<file path="config.mk">
export PLATFORM = ihp-sg13g2
export DESIGN_NAME = frame_minmax_sequencer
export DESIGN_NICKNAME = d
export VERILOG_FILES = /design/src/rtl/frame_minmax_sequencer.sv
export SDC_FILE = /design/constraint.sdc
export NUM_CORES = 1
export LEC_CHECK = 0
export ABC_CLOCK_PERIOD_IN_PS = 2100
export BUFFER_PORTS_ARGS = -buffer_cell sg13g2_buf_4
export CAP_MARGIN = 20
export CORE_MARGIN = 17
export CORE_UTILIZATION = 58
export DETAILED_ROUTE_END_ITERATION = 8
export GPL_ROUTABILITY_DRIVEN = 0
export PLACE_DENSITY = 0.91
export REMOVE_ABC_BUFFERS = 1
export SYNTH_ARGS = -nofsm -noshare
export SYNTH_HDL_FRONTEND = slang
export SYNTH_SLANG_ARGS = --single-unit
export TNS_END_PERCENT = 50
</file>
<file path="constraint.sdc">
create_clock -name clk -period 2.1 [get_ports clk]
set_input_delay 0.21 -clock clk [delete_from_list [all_inputs] [get_ports clk]]
set_output_delay 0.21 -clock clk [all_outputs]
set_load 0.02 [all_outputs]
</file>
<file path="src/rtl/frame_minmax_sequencer.sv">
// Frame max/min finder: one shared 4-bit magnitude comparator, sequenced by a
// five-state FSM over a valid/ready sample stream.

module magnitude_comparator (
    input  logic [3:0] a,
    input  logic [3:0] b,
    output logic       a_gt_b,
    output logic       a_eq_b,
    output logic       a_lt_b
);
    assign a_gt_b = (a > b);
    assign a_eq_b = (a == b);
    assign a_lt_b = (a < b);
endmodule

module frame_minmax_sequencer #(
    parameter int FRAME_LEN = 8,
    parameter int IDX_W     = 3
) (
    input  logic             clk,
    input  logic             rst_n,
    input  logic             start,
    input  logic             in_valid,
    input  logic [3:0]       in_data,
    output logic             in_ready,
    output logic             busy,
    output logic             done,
    output logic [3:0]       max_val,
    output logic [IDX_W-1:0] max_idx,
    output logic [3:0]       min_val,
    output logic [IDX_W-1:0] min_idx
);
    localparam logic [IDX_W-1:0] LAST_IDX = IDX_W'(FRAME_LEN - 1);
    localparam logic [IDX_W-1:0] IDX_ZERO = {IDX_W{1'b0}};
    localparam logic [IDX_W-1:0] IDX_ONE  = {{(IDX_W-1){1'b0}}, 1'b1};

    typedef enum logic [2:0] {
        ST_IDLE    = 3'd0,
        ST_WAIT    = 3'd1,
        ST_CMP_MAX = 3'd2,
        ST_CMP_MIN = 3'd3,
        ST_DONE    = 3'd4
    } state_t;

    state_t           state_r;
    logic [IDX_W-1:0] cnt_r;
    logic [3:0]       sample_r;
    logic [3:0]       max_val_r;
    logic [3:0]       min_val_r;
    logic [IDX_W-1:0] max_idx_r;
    logic [IDX_W-1:0] min_idx_r;

    logic [3:0]       cmp_b_s;
    logic             a_gt_b_s;
    logic             a_eq_b_s;
    logic             a_lt_b_s;

    // Comparator operand b follows the phase: running max, running min, else zero.
    always_comb begin
        cmp_b_s = 4'd0;
        case (state_r)
            ST_CMP_MAX: cmp_b_s = max_val_r;
            ST_CMP_MIN: cmp_b_s = min_val_r;
            default:    cmp_b_s = 4'd0;
        endcase
    end

    magnitude_comparator u_cmp (
        .a      (sample_r),
        .b      (cmp_b_s),
        .a_gt_b (a_gt_b_s),
        .a_eq_b (a_eq_b_s),
        .a_lt_b (a_lt_b_s)
    );

    // Sequencer: capture samples, then one comparison phase each for max and min.
    always_ff @(posedge clk or negedge rst_n) begin
        if (!rst_n) begin
            state_r   <= ST_IDLE;
            cnt_r     <= IDX_ZERO;
            sample_r  <= 4'd0;
            max_val_r <= 4'd0;
            min_val_r <= 4'd0;
            max_idx_r <= IDX_ZERO;
            min_idx_r <= IDX_ZERO;
        end else begin
            case (state_r)
                ST_IDLE: begin
                    if (start) begin
                        cnt_r   <= IDX_ZERO;
                        state_r <= ST_WAIT;
                    end else begin
                        state_r <= ST_IDLE;
                    end
                end
                ST_WAIT: begin
                    if (in_valid) begin
                        sample_r <= in_data;
                        if (cnt_r == IDX_ZERO) begin
                            // First sample seeds both extremes; no comparison needed.
                            max_val_r <= in_data;
                            min_val_r <= in_data;
                            max_idx_r <= IDX_ZERO;
                            min_idx_r <= IDX_ZERO;
                            cnt_r     <= IDX_ONE;
                            state_r   <= ST_WAIT;
                        end else begin
                            state_r <= ST_CMP_MAX;
                        end
                    end else begin
                        state_r <= ST_WAIT;
                    end
                end
                ST_CMP_MAX: begin
                    // Strict greater-than keeps the earliest index on ties.
                    if (a_gt_b_s && !a_eq_b_s) begin
                        max_val_r <= sample_r;
                        max_idx_r <= cnt_r;
                    end else begin
                        max_val_r <= max_val_r;
                    end
                    state_r <= ST_CMP_MIN;
                end
                ST_CMP_MIN: begin
                    if (a_lt_b_s) begin
                        min_val_r <= sample_r;
                        min_idx_r <= cnt_r;
                    end else begin
                        min_val_r <= min_val_r;
                    end
                    if (cnt_r == LAST_IDX) begin
                        state_r <= ST_DONE;
                    end else begin
                        cnt_r   <= cnt_r + IDX_ONE;
                        state_r <= ST_WAIT;
                    end
                end
                ST_DONE: begin
                    state_r <= ST_IDLE;
                end
                default: begin
                    state_r <= ST_IDLE;
                end
            endcase
        end
    end

    assign in_ready = (state_r == ST_WAIT);
    assign busy     = (state_r != ST_IDLE);
    assign done     = (state_r == ST_DONE);
    assign max_val  = max_val_r;
    assign min_val  = min_val_r;
    assign max_idx  = max_idx_r;
    assign min_idx  = min_idx_r;

endmodule

</file>
==> results of run 1 <==
-- registers in the layout (all words and copies together) (netlist names) --
signal    cells
cnt_r         3
max_idx       3
max_val       4
sample_r      4
min_idx       3
min_val       4
state_r       3
-- through the flow --
step | utilization [%] | setup slack [ps] | power (mW) | hold slack (ps) | area (µm²)
6_report | 69.23 | 315.3 | 2.082 | 183.4 | 2968
5_1_grt | 69.23 | 162.4 | 2.197 | 155.0 | 2968
4_1_cts | 69.23 | 332.3 | 2.080 | 174.4 | 2968
3_5_place_dp | 68.18 | 368.6 | 1.939 | 332.6 | 2923
3_3_place_gp | 68.18 | 473.2 | 1.886 | 326.6 | 2923
2_1_floorplan | - | 620.0 | 1.581 | 307.0 | 2509
-- layout make-up --
cell class              count  area (µm²)
clock buffers               5       45.36
multi-input cells         115        1294
inverters                   6       39.92
flip-flops and latches     24        1176
fillers                   189        1319
repair buffers             33       413.7
-- worst max-delay path, cell delays in order (launching register included) --
cell      delay, ps
dfrbpq_1        240
buf_1           200
mux2_1          230
nand2_1          90
a221oi_1        260
inv_1            80
o21ai_1         330
mux2_1          240
-- final timing paths --
| check | start | endpoint | slack (ps) |
|---|---|---|---|
| setup / recovery | state_r[0] | max_idx[1] | 320 |
| hold / removal | rst_n | sample_r[3] | 180 |
| setup reg to reg | state_r[0] | max_idx[1] | 320 |
| hold reg to reg | min_val[1] | min_val[1] | 350 |
| max in group asynchronous | rst_n | min_val[1] | 1380 |
| min in group clk | in_data[3] | sample_r[3] | 190 |
-- where the power goes --
| part | total (mW) | internal, mW | switching [mW] |
|---|---|---|---|
| sequential | 1.00 | 0.881 | 0.121 |
| clock | 0.143 | 0.0479 | 0.0950 |
| combinational | 0.938 | 0.453 | 0.484 |
| total | 2.08 | 1.38 | 0.700 |
-- routing by layer --
metal / vias up / part of all wire [%]
Metal5: - / 0
Metal4: 0 / 6.8
Metal3: 64 / 44
Metal2: 634 / 49
Metal1: 622 / -
-- cells in the final DEF (no fill, tap or decap), drive strengths merged --
master / count
a21o: 5
a21oi: 9
a221oi: 7
a22oi: 2
and2: 10
and3: 2
and4: 1
buf: 38
dfrbpq: 24
inv: 6
mux2: 23
nand2: 11
nand2b: 4
nand3: 4
nand3b: 1
nor2: 14
nor2b: 3
nor3: 6
nor4: 2
o21ai: 10
or2: 1
-- logic make-up (layout without fill, tap and decap cells) --
| family | count (synthesis) | in the layout | share of synthesized area [%] |
|---|---|---|---|
| and+or+nand+nor | 59 | 59 | 19.67 |
| AOI/OAI and AO/OA | 33 | 33 | 13.71 |
| DFF | 24 | 24 | 44.88 |
| muxes | 23 | 23 | 16.00 |
| buffers and inverters | 14 | 44 | 5.748 |
==> impl_metrics.csv, run 1 <==
group,metric,value,unit
grt,grt_pass1_vias,1280,
setup_path,crit_required,2180,ps
timing,final_max_slew_viol_count,0,
floorplan,dieArea,10240,µm²
clock_tree,cts_tree,"built",
pwr,power_leakage,105.7,nW
hold_path,hold_class,"in2async",
synth,synth_area,2620,µm²
clock_tree,htreeDepth,2,
timing,fin_crit,1785,ps
floorplan,start_util,61.11,%
synth,syn-mean-instance-area,17.12,µm²
synth,netlist_instances,153,
synth,ys_ff_latch,24,
clock_tree,cts_buffers,5,
detailed_routing,wl,5190,µm
floorplan,die_w,101.2,µm
clock_tree,cts_buffer_depth,2,
clock_tree,cts-resized-gates,0,
clock_tree,clk_latency,210,ps
setup_path,path_max_fanout,8,
floorplan,io_pins,25,
timing,fmax,560.3,MHz
timing,post-route-period-util,84.99,%
detailed_routing,metal3_length,2279,µm
synth,yosysMostFrequentCell,"dfrbpq_1",
synth,synth_cell_types,27,
timing,worstMarginPinSlew,408.4,ps
setup_path,start_kind,"flop",
synth,synth_top_area_share,44.88,%
grt,top_usage_layer,"Metal2",
detailed_routing,post_drt_wl_per_cell,28.36,µm
detailed_routing,ant_nets,0,
grt,antenna_found_initial,0,
finish,antenna_cells,0,
floorplan,die_height,101.2,µm
timing,slew_headroom,83.71,%
pwr,p_per_area,701.5,nW/µm²
grt,grt-ovfl-total,0,
detailed_routing,drcViolationCount,0,
placed_design,dpl.hpwl,4057,µm
finish,drive_above_1_share,18.58,%
timing,rsz0062_at_grt,"no",
synth,synthFlopType,"dfrbpq_1",
placed_design,io_buffer_count,24,
grt,grt_max_degree,9,
setup_path,end_kind,"flop",
grt,grt_pass1_wl,8380,µm
synth,ys_top_cells_by_count,"24 x dfrbpq_1, 22 x mux2_1, 14 x nor2_1",
grt,grt_use_total,7.352,%
detailed_routing,drtIter0Drc,186,
setup_path,rr_worst_depth,7,
synth,yosysSeqAreaShare,44.88,%
timing,fin_setup_tns,0,ps
finish,area.growth.synth_to_final,13.30,%
finish,instances_no_fill,183,
detailed_routing,drtPass1Iterations,4,
clock_tree,clk_pin_slew_worst_paths,80,ps
floorplan,rows,17,
detailed_routing,wl_metal2,2558,µm
clock_tree,clockRootBuffer,"buf_2",
synth,yosys_warnings,1,
timing,drv_fanout,0,
floorplan,core,4287,µm²
timing,hold_violations,0,
clock_tree,hold_buffers,0,
timing,skew,15.05,ps
job,drv_cap,0,
timing,setup_violations,0,
grt,grtUsagemetal4,0.2363,%
grt,metal2_usage,19.19,%
finish,fin_nets,193,
floorplan,taps,0,
detailed_routing,num_vias,1320,
setup_path,crit_type,"reg2reg",
placed_design,dpl.cell_count,178,
clock_tree,post_cts.repair.setup_buffers,0,
grt,grt_use_metal3,11.13,%
clock_tree,cts.sinks,24,
detailed_routing,metal4WireLength,352,µm
status,status,"finished clean",
setup_path,arrival,1870,ps
synth,ys_top_cells_by_area,"dfrbpq_1 45%, mux2_1 15%, a221oi_1 3.9%",
synth,yosysTopAreaCell,"dfrbpq_1",
pwr,ir_worst_vdd,3.952,mV
detailed_routing,vias_per_cell,7.213,
No activity file was read; power rests on OpenSTA's default activity.
==> run 2: changes to the inputs <==
- ABC_CLOCK_PERIOD_IN_PS: 2100 -> 1530
- CORE_ASPECT_RATIO: not set -> 0.8
- CORE_UTILIZATION: 58 -> 51
- PLACE_DENSITY: 0.91 -> 0.85
- clock period: 2.1 -> 1.53 ns (I/O delays scaled with it)
==> run 2 against run 1 <==
Effect of this change: non-clock buffer count grew 10; worst setup slack lost 270 ps; design area grew 3.9%; routed wire length grew 1.9%; via count grew 1.1%; die area grew 9.3%; clock-buffer cell count is the same; sequential share of layout area shrank 1.4 points; utilization shrank 5.2 points; register-to-register slack lost 270 ps; power grew 43%; global-route usage shrank 0.26 points; critical path type unchanged.
==> impl_metrics.csv, run 2 (synthesis results as in run 1) <==
group,metric,value,unit
pwr,power_switching,0.9833,mW
job,drv_cap,0,
setup_path,arrival,1560,ps
setup_path,path_cells,"nor2b_2 > buf_2 > nand2_1 > o21ai_1 > a221oi_1 > buf_1 > o21ai_1 > buf_2 > mux2_1",
placed_design,io_buffer_count,24,
pwr,switching_share,32.98,%
pwr,p_clk_share,8.3,%
detailed_routing,num_vias,1334,
clock_tree,clk_latency,190,ps
finish,regArea,1178,µm²
setup_path,cp_num_buf_inv,3,
floorplan,core,4819,µm²
detailed_routing,drtPass1Iterations,4,
timing,fin_crit,1490,ps
detailed_routing,drcViolationCount,0,
placed_design,dpl.hpwl,4144,µm
pwr,p_seq_share,46.5,%
floorplan,io_pins,25,
grt,grt_use_total,7.088,%
grt,grt_max_degree,9,
clock_tree,clk_pin_slew_worst_paths,40,ps
finish,n_fill_cell,232,
floorplan,dieArea,11200,µm²
setup_path,start_kind,"flop",
finish,multi_input_area,1301,µm²
setup_path,max_stage_delay,190,ps
floorplan,die_w,114.1,µm
status,status,"finished clean",
detailed_routing,post_drt_wl_per_cell,27.41,µm
setup_path,end_kind,"flop",
clock_tree,cts_buffer_depth,2,
timing,drv_fanout,0,
timing,slew_headroom,90.02,%
timing,fin_setup_tns,0,ps
setup_path,crit_type,"reg2reg",
pwr,power_frac_comb,45.2,%
grt,antenna_found_initial,0,
grt,grt_pass1_vias,1306,
detailed_routing,ant_nets,0,
timing,setup_ws,40.37,ps
grt,grt_pass1_wl,8618,µm
placed_design,dpl_worst_slack,45.79,ps
floorplan,start_util,54.37,%
timing,setup_violations,0,
setup_path,rr_worst_depth,9,
timing,post-route-period-util,97.36,%
setup_path,cp_top_family,"buffers and inverters",
finish,drive_above_1_share,21.24,%
clock_tree,cts_buffers,5,
finish,design_area,3084,µm²
hold_path,holdPathStages,3,
detailed_routing,wl,5291,µm
timing,worstMarginPinSlew,250.1,ps
timing,skew,5.247,ps
floorplan,rows,16,
pwr,ir_worst_vdd,8.403,mV
setup_path,path_max_fanout,7,
detailed_routing,vias_per_cell,6.912,
clock_tree,cts.sinks,24,
finish,antenna_cells,0,
finish,final_cell_mix,"29 x buf_4, 23 x dfrbpq_1, 22 x mux2_1",
setup_path,cp.depth,9,
timing,fmax,671.3,MHz
setup_path,crit_required,1600,ps
grt,grt-ovfl-total,0,
placed_design,placed_cell_area,2976,µm²
timing,fin_hold_ws,158.1,ps
pwr,power,2.981,mW
hold_path,hold_class,"in2reg",
clock_tree,htreeDepth,2,
pwr,p_per_area,966.6,nW/µm²
floorplan,taps,0,
setup_path,critPathSlowestCell,"dfrbpq_1",
floorplan,die_height,98.11,µm
finish,fin_nets,203,
timing,final_max_slew_viol_count,0,
finish,area.growth.synth_to_final,17.73,%
timing,hold_violations,0,
clock_tree,cts_tree,"built",
finish,instances_no_fill,193,
pwr,power_leakage,131.0,nW
clock_tree,clockRootBuffer,"buf_4",
finish,layout_commonest_cell,"buf_4",
detailed_routing,drtIter0Drc,210,
finish,final_core_util,64.01,%
placed_design,dpl.cell_count,185,
pwr,internal_power,1.998,mW
[run 2: cell types whose count changed in the layout (fill, tap and decap cells not counted), sizes merged]
cell,before,now
buf,38,48
[run 2: final timing paths]
kind | from | endpoint | slack [ps]
min | start | state_r[0] | 160
max | state_r[1] | min_val[1] | 40
max in group asynchronous | rst_n | max_idx[2] | 1050
min in group asynchronous | rst_n | state_r[2] | 180
max reg2reg | state_r[1] | min_val[1] | 40
min reg2reg | min_val[2] | min_val[2] | 350
[run 2: routing by layer]
layer | vias to the layer above | share of wire, % | wire length, µm | GRT usage [%]
Metal5 | - | 0.076 | 4 | 0
Metal4 | 2 | 4.3 | 226 | 0.1286
Metal3 | 51 | 44 | 2347 | 10.85
Metal2 | 635 | 51 | 2712 | 18.26
Metal1 | 646 | - | - | -
[run 2: worst reg2reg max path: cells and delay by family (launching register included)]
family                 cells  stage delay (ps)
multiplexers               1              180
buffers and inverters      3              400
AND/OR/NAND/NOR            2              260
flip-flops                 1              190
AO/OA/AOI/OAI              3              350
[run 2: cell type report]
cell class / instances / area share [%]
flip-flops and latches: 24 / 38.18
multi-input cells: 115 / 42.18
clock buffers: 5 / 2.353
repair buffers: 43 / 16.00
inverters: 6 / 1.294
[run 2: timing repair]
| item | in CTS | in global routing |
|---|---|---|
| hold buffers | 0 | 0 |
| setup endpoints to repair | 0 | 13 |
| setup buffers | 0 | 3 |
| endpoints found under the hold margin | 0 | 0 |
| resized for setup | 0 | 5 |
[run 2: power groups by stage]
stage	logic (mW)	registers, mW	clock network (mW)
after global routing	1.46	1.41	0.284
after detailed placement	1.28	1.39	0
final	1.35	1.39	0.249
after global placement	1.23	1.38	0
after CTS	1.29	1.38	0.256
after floorplan	0.723	1.45	0
==> run 3: changes to the inputs <==
- BUFFER_PORTS_ARGS: -buffer_cell sg13g2_buf_4 -> not set
- CORE_UTILIZATION: 51 -> 42
- DONT_BUFFER_PORTS: not set -> 1
- PLACE_DENSITY: 0.85 -> 0.68
==> run 3 against run 2 <==
Effect of this change: sequential power about the same; sequential share of layout area up 4.1 points; register-to-register slack improved by 30 ps; global-route usage decreased by 1.6 points; clock skew up 1.6 ps; die area is 14% higher; critical path type unchanged; largest cell class unchanged.
==> impl_metrics.csv, run 3 (synthesis results as in run 1) <==
group,metric,value,unit
setup_path,r2r-start,"state_r[0]",
floorplan,dieArea,12800,µm²
timing,fmax,687.2,MHz
clock_tree,clk_latency,200,ps
floorplan,core,5977,µm²
finish,final_core_util,46.57,%
pwr,power_frac_comb,40.2,%
finish,drive_above_1_share,8.571,%
clock_tree,cts_tree,"built",
pwr,power,2.765,mW
pwr,ir_worst_vdd,4.630,mV
grt,grt_max_degree,25,
floorplan,die_height,104.6,µm
finish,regArea,1176,µm²
timing,worstMarginPinSlew,216.9,ps
setup_path,path_cells,"mux2_1 > a21o_1 > a221oi_1 > buf_2 > o21ai_1 > buf_2 > mux2_1",
grt,top_usage_layer,"Metal2",
clock_tree,htreeDepth,2,
pwr,p_clk_share,9.4,%
detailed_routing,wl,4881,µm
detailed_routing,drcViolationCount,0,
setup_path,critPathSlowestCell,"dfrbpq_1",
clock_tree,hold_buffers,0,
grt,antenna_found_initial,0,
timing,slew_headroom,91.35,%
pwr,switching_share,33.09,%
grt,grt_use_metal3,9.459,%
timing,skew,6.830,ps
finish,fin_nets,185,
finish,multi_input_area,1308,µm²
pwr,p_seq_share,50.4,%
hold_path,hold_class,"in2async",
setup_path,start_kind,"flop",
grt,grt_pass1_vias,1210,
floorplan,start_util,43.84,%
grt,grt-ovfl-total,0,
detailed_routing,vias_per_cell,6.886,
pwr,internal_power,1.850,mW
pwr,p_per_area,993.3,nW/µm²
setup_path,path_max_fanout,6,
floorplan,io_pins,25,
setup_path,rr_worst_depth,7,
finish,n_fill_cell,354,
grt,grt_pass1_wl,7682,µm
pwr,power_leakage,212.3,nW
grt,grt_use_total,5.510,%
clock_tree,cts_buffers,5,
grt,grtUsagemetal4,0,%
detailed_routing,num_vias,1205,
setup_path,reg2reg_to,"min_val[3]",
timing,post-route-period-util,95.12,%
finish,antenna_cells,0,
timing,final_max_slew_viol_count,0,
timing,drv_fanout,0,
finish,layout_commonest_cell,"dfrbpq_1",
finish,instances_no_fill,175,
setup_path,crit_type,"reg2reg",
placed_design,dpl.cell_count,169,
detailed_routing,post_drt_wl_per_cell,27.89,µm
setup_path,max_stage_delay,260,ps
detailed_routing,drtIter0Drc,104,
floorplan,taps,0,
setup_path,crit_required,1610,ps
clock_tree,cts_buffer_depth,2,
timing,fin_crit,1455,ps
finish,final_cell_mix,"24 x dfrbpq_1, 22 x mux2_1, 22 x buf_1",
floorplan,die_w,122.3,µm
pwr,power_switching,0.9148,mW
setup_path,arrival,1530,ps
placed_design,dpl.hpwl,3755,µm
clock_tree,clockRootBuffer,"buf_4",
grt,metal2_usage,12.92,%
detailed_routing,ant_nets,0,
clock_tree,cts.sinks,24,
floorplan,rows,18,
detailed_routing,drtPass1Iterations,4,
clock_tree,clk_pin_slew_worst_paths,50,ps
setup_path,r2r_setup_slack,70,ps
status,status,"finished clean",
job,drv_cap,0,
finish,area.growth.synth_to_final,6.233,%
placed_design,io_buffer_count,0,
setup_path,end_kind,"flop",
timing,setup_violations,0,
timing,hold_violations,0,
==> run 3: stage by stage <==
step / TNS, ps / worst slack, ps / instance area, µm² / hold WS (ps)
2_1_floorplan: 0 / 49.96 / 2509 / 250.0
3_3_place_gp: 0 / 112.8 / 2685 / 261.1
3_5_place_dp: 0 / 60.85 / 2685 / 261.5
4_1_cts: 0 / 50.42 / 2758 / 57.25
5_1_grt: -39.33 / -12.62 / 2783 / 40.18
6_report: 0 / 74.73 / 2783 / 49.47
==> run 3: worst max-delay path by stage <==
stage / endpoint / cells past startpoint / slack (ps) / start
6_report: min_val[3] / 7 / 70 / state_r[0]
5_1_grt: min_val[3] / 7 / -10 / state_r[0]
4_1_cts: min_val[3] / 7 / 50 / state_r[0]
3_5_place_dp: min_val[2] / 7 / 60 / state_r[0]
3_3_place_gp: min_val[1] / 7 / 110 / state_r[0]
2_1_floorplan: max_idx[0] / 6 / 50 / state_r[1]
==> run 3: power by group through the flow <==
stage | sequential [mW] | clock [mW] | combinational (mW)
floorplan | 1.45 | 0 | 0.723
global placement | 1.41 | 0 | 1.05
detailed placement | 1.41 | 0 | 1.08
CTS | 1.40 | 0.267 | 1.09
global route | 1.42 | 0.290 | 1.24
finish | 1.39 | 0.259 | 1.11
==> run 3: layout make-up <==
class,count,area share [%]
clock buffer,5,2.608
sequential,24,42.24
inverter,6,1.434
timing repair buffer,25,6.714
multi-input combinational,115,47.00
==> run 3: repair_timing <==
action | in CTS | in global routing
setup buffers | 0 | 1
gates resized for setup | 0 | 3
setup endpoints to repair | 0 | 10
==> run 3: per-layer routing <==
metal	part of all wire [%]	wire, µm	up-vias
Metal1	-	-	613
Metal2	50	2462	556
Metal3	46	2236	36
Metal4	3.7	182	0
Metal5	0	0	-
==> run 3: critical path, delay by kind of cell (launching register included) <==
| kind | cells | cell delay [ps] |
|---|---|---|
| compound gates | 3 | 420 |
| buf+inv | 2 | 260 |
| flops | 1 | 260 |
| mux | 2 | 390 |
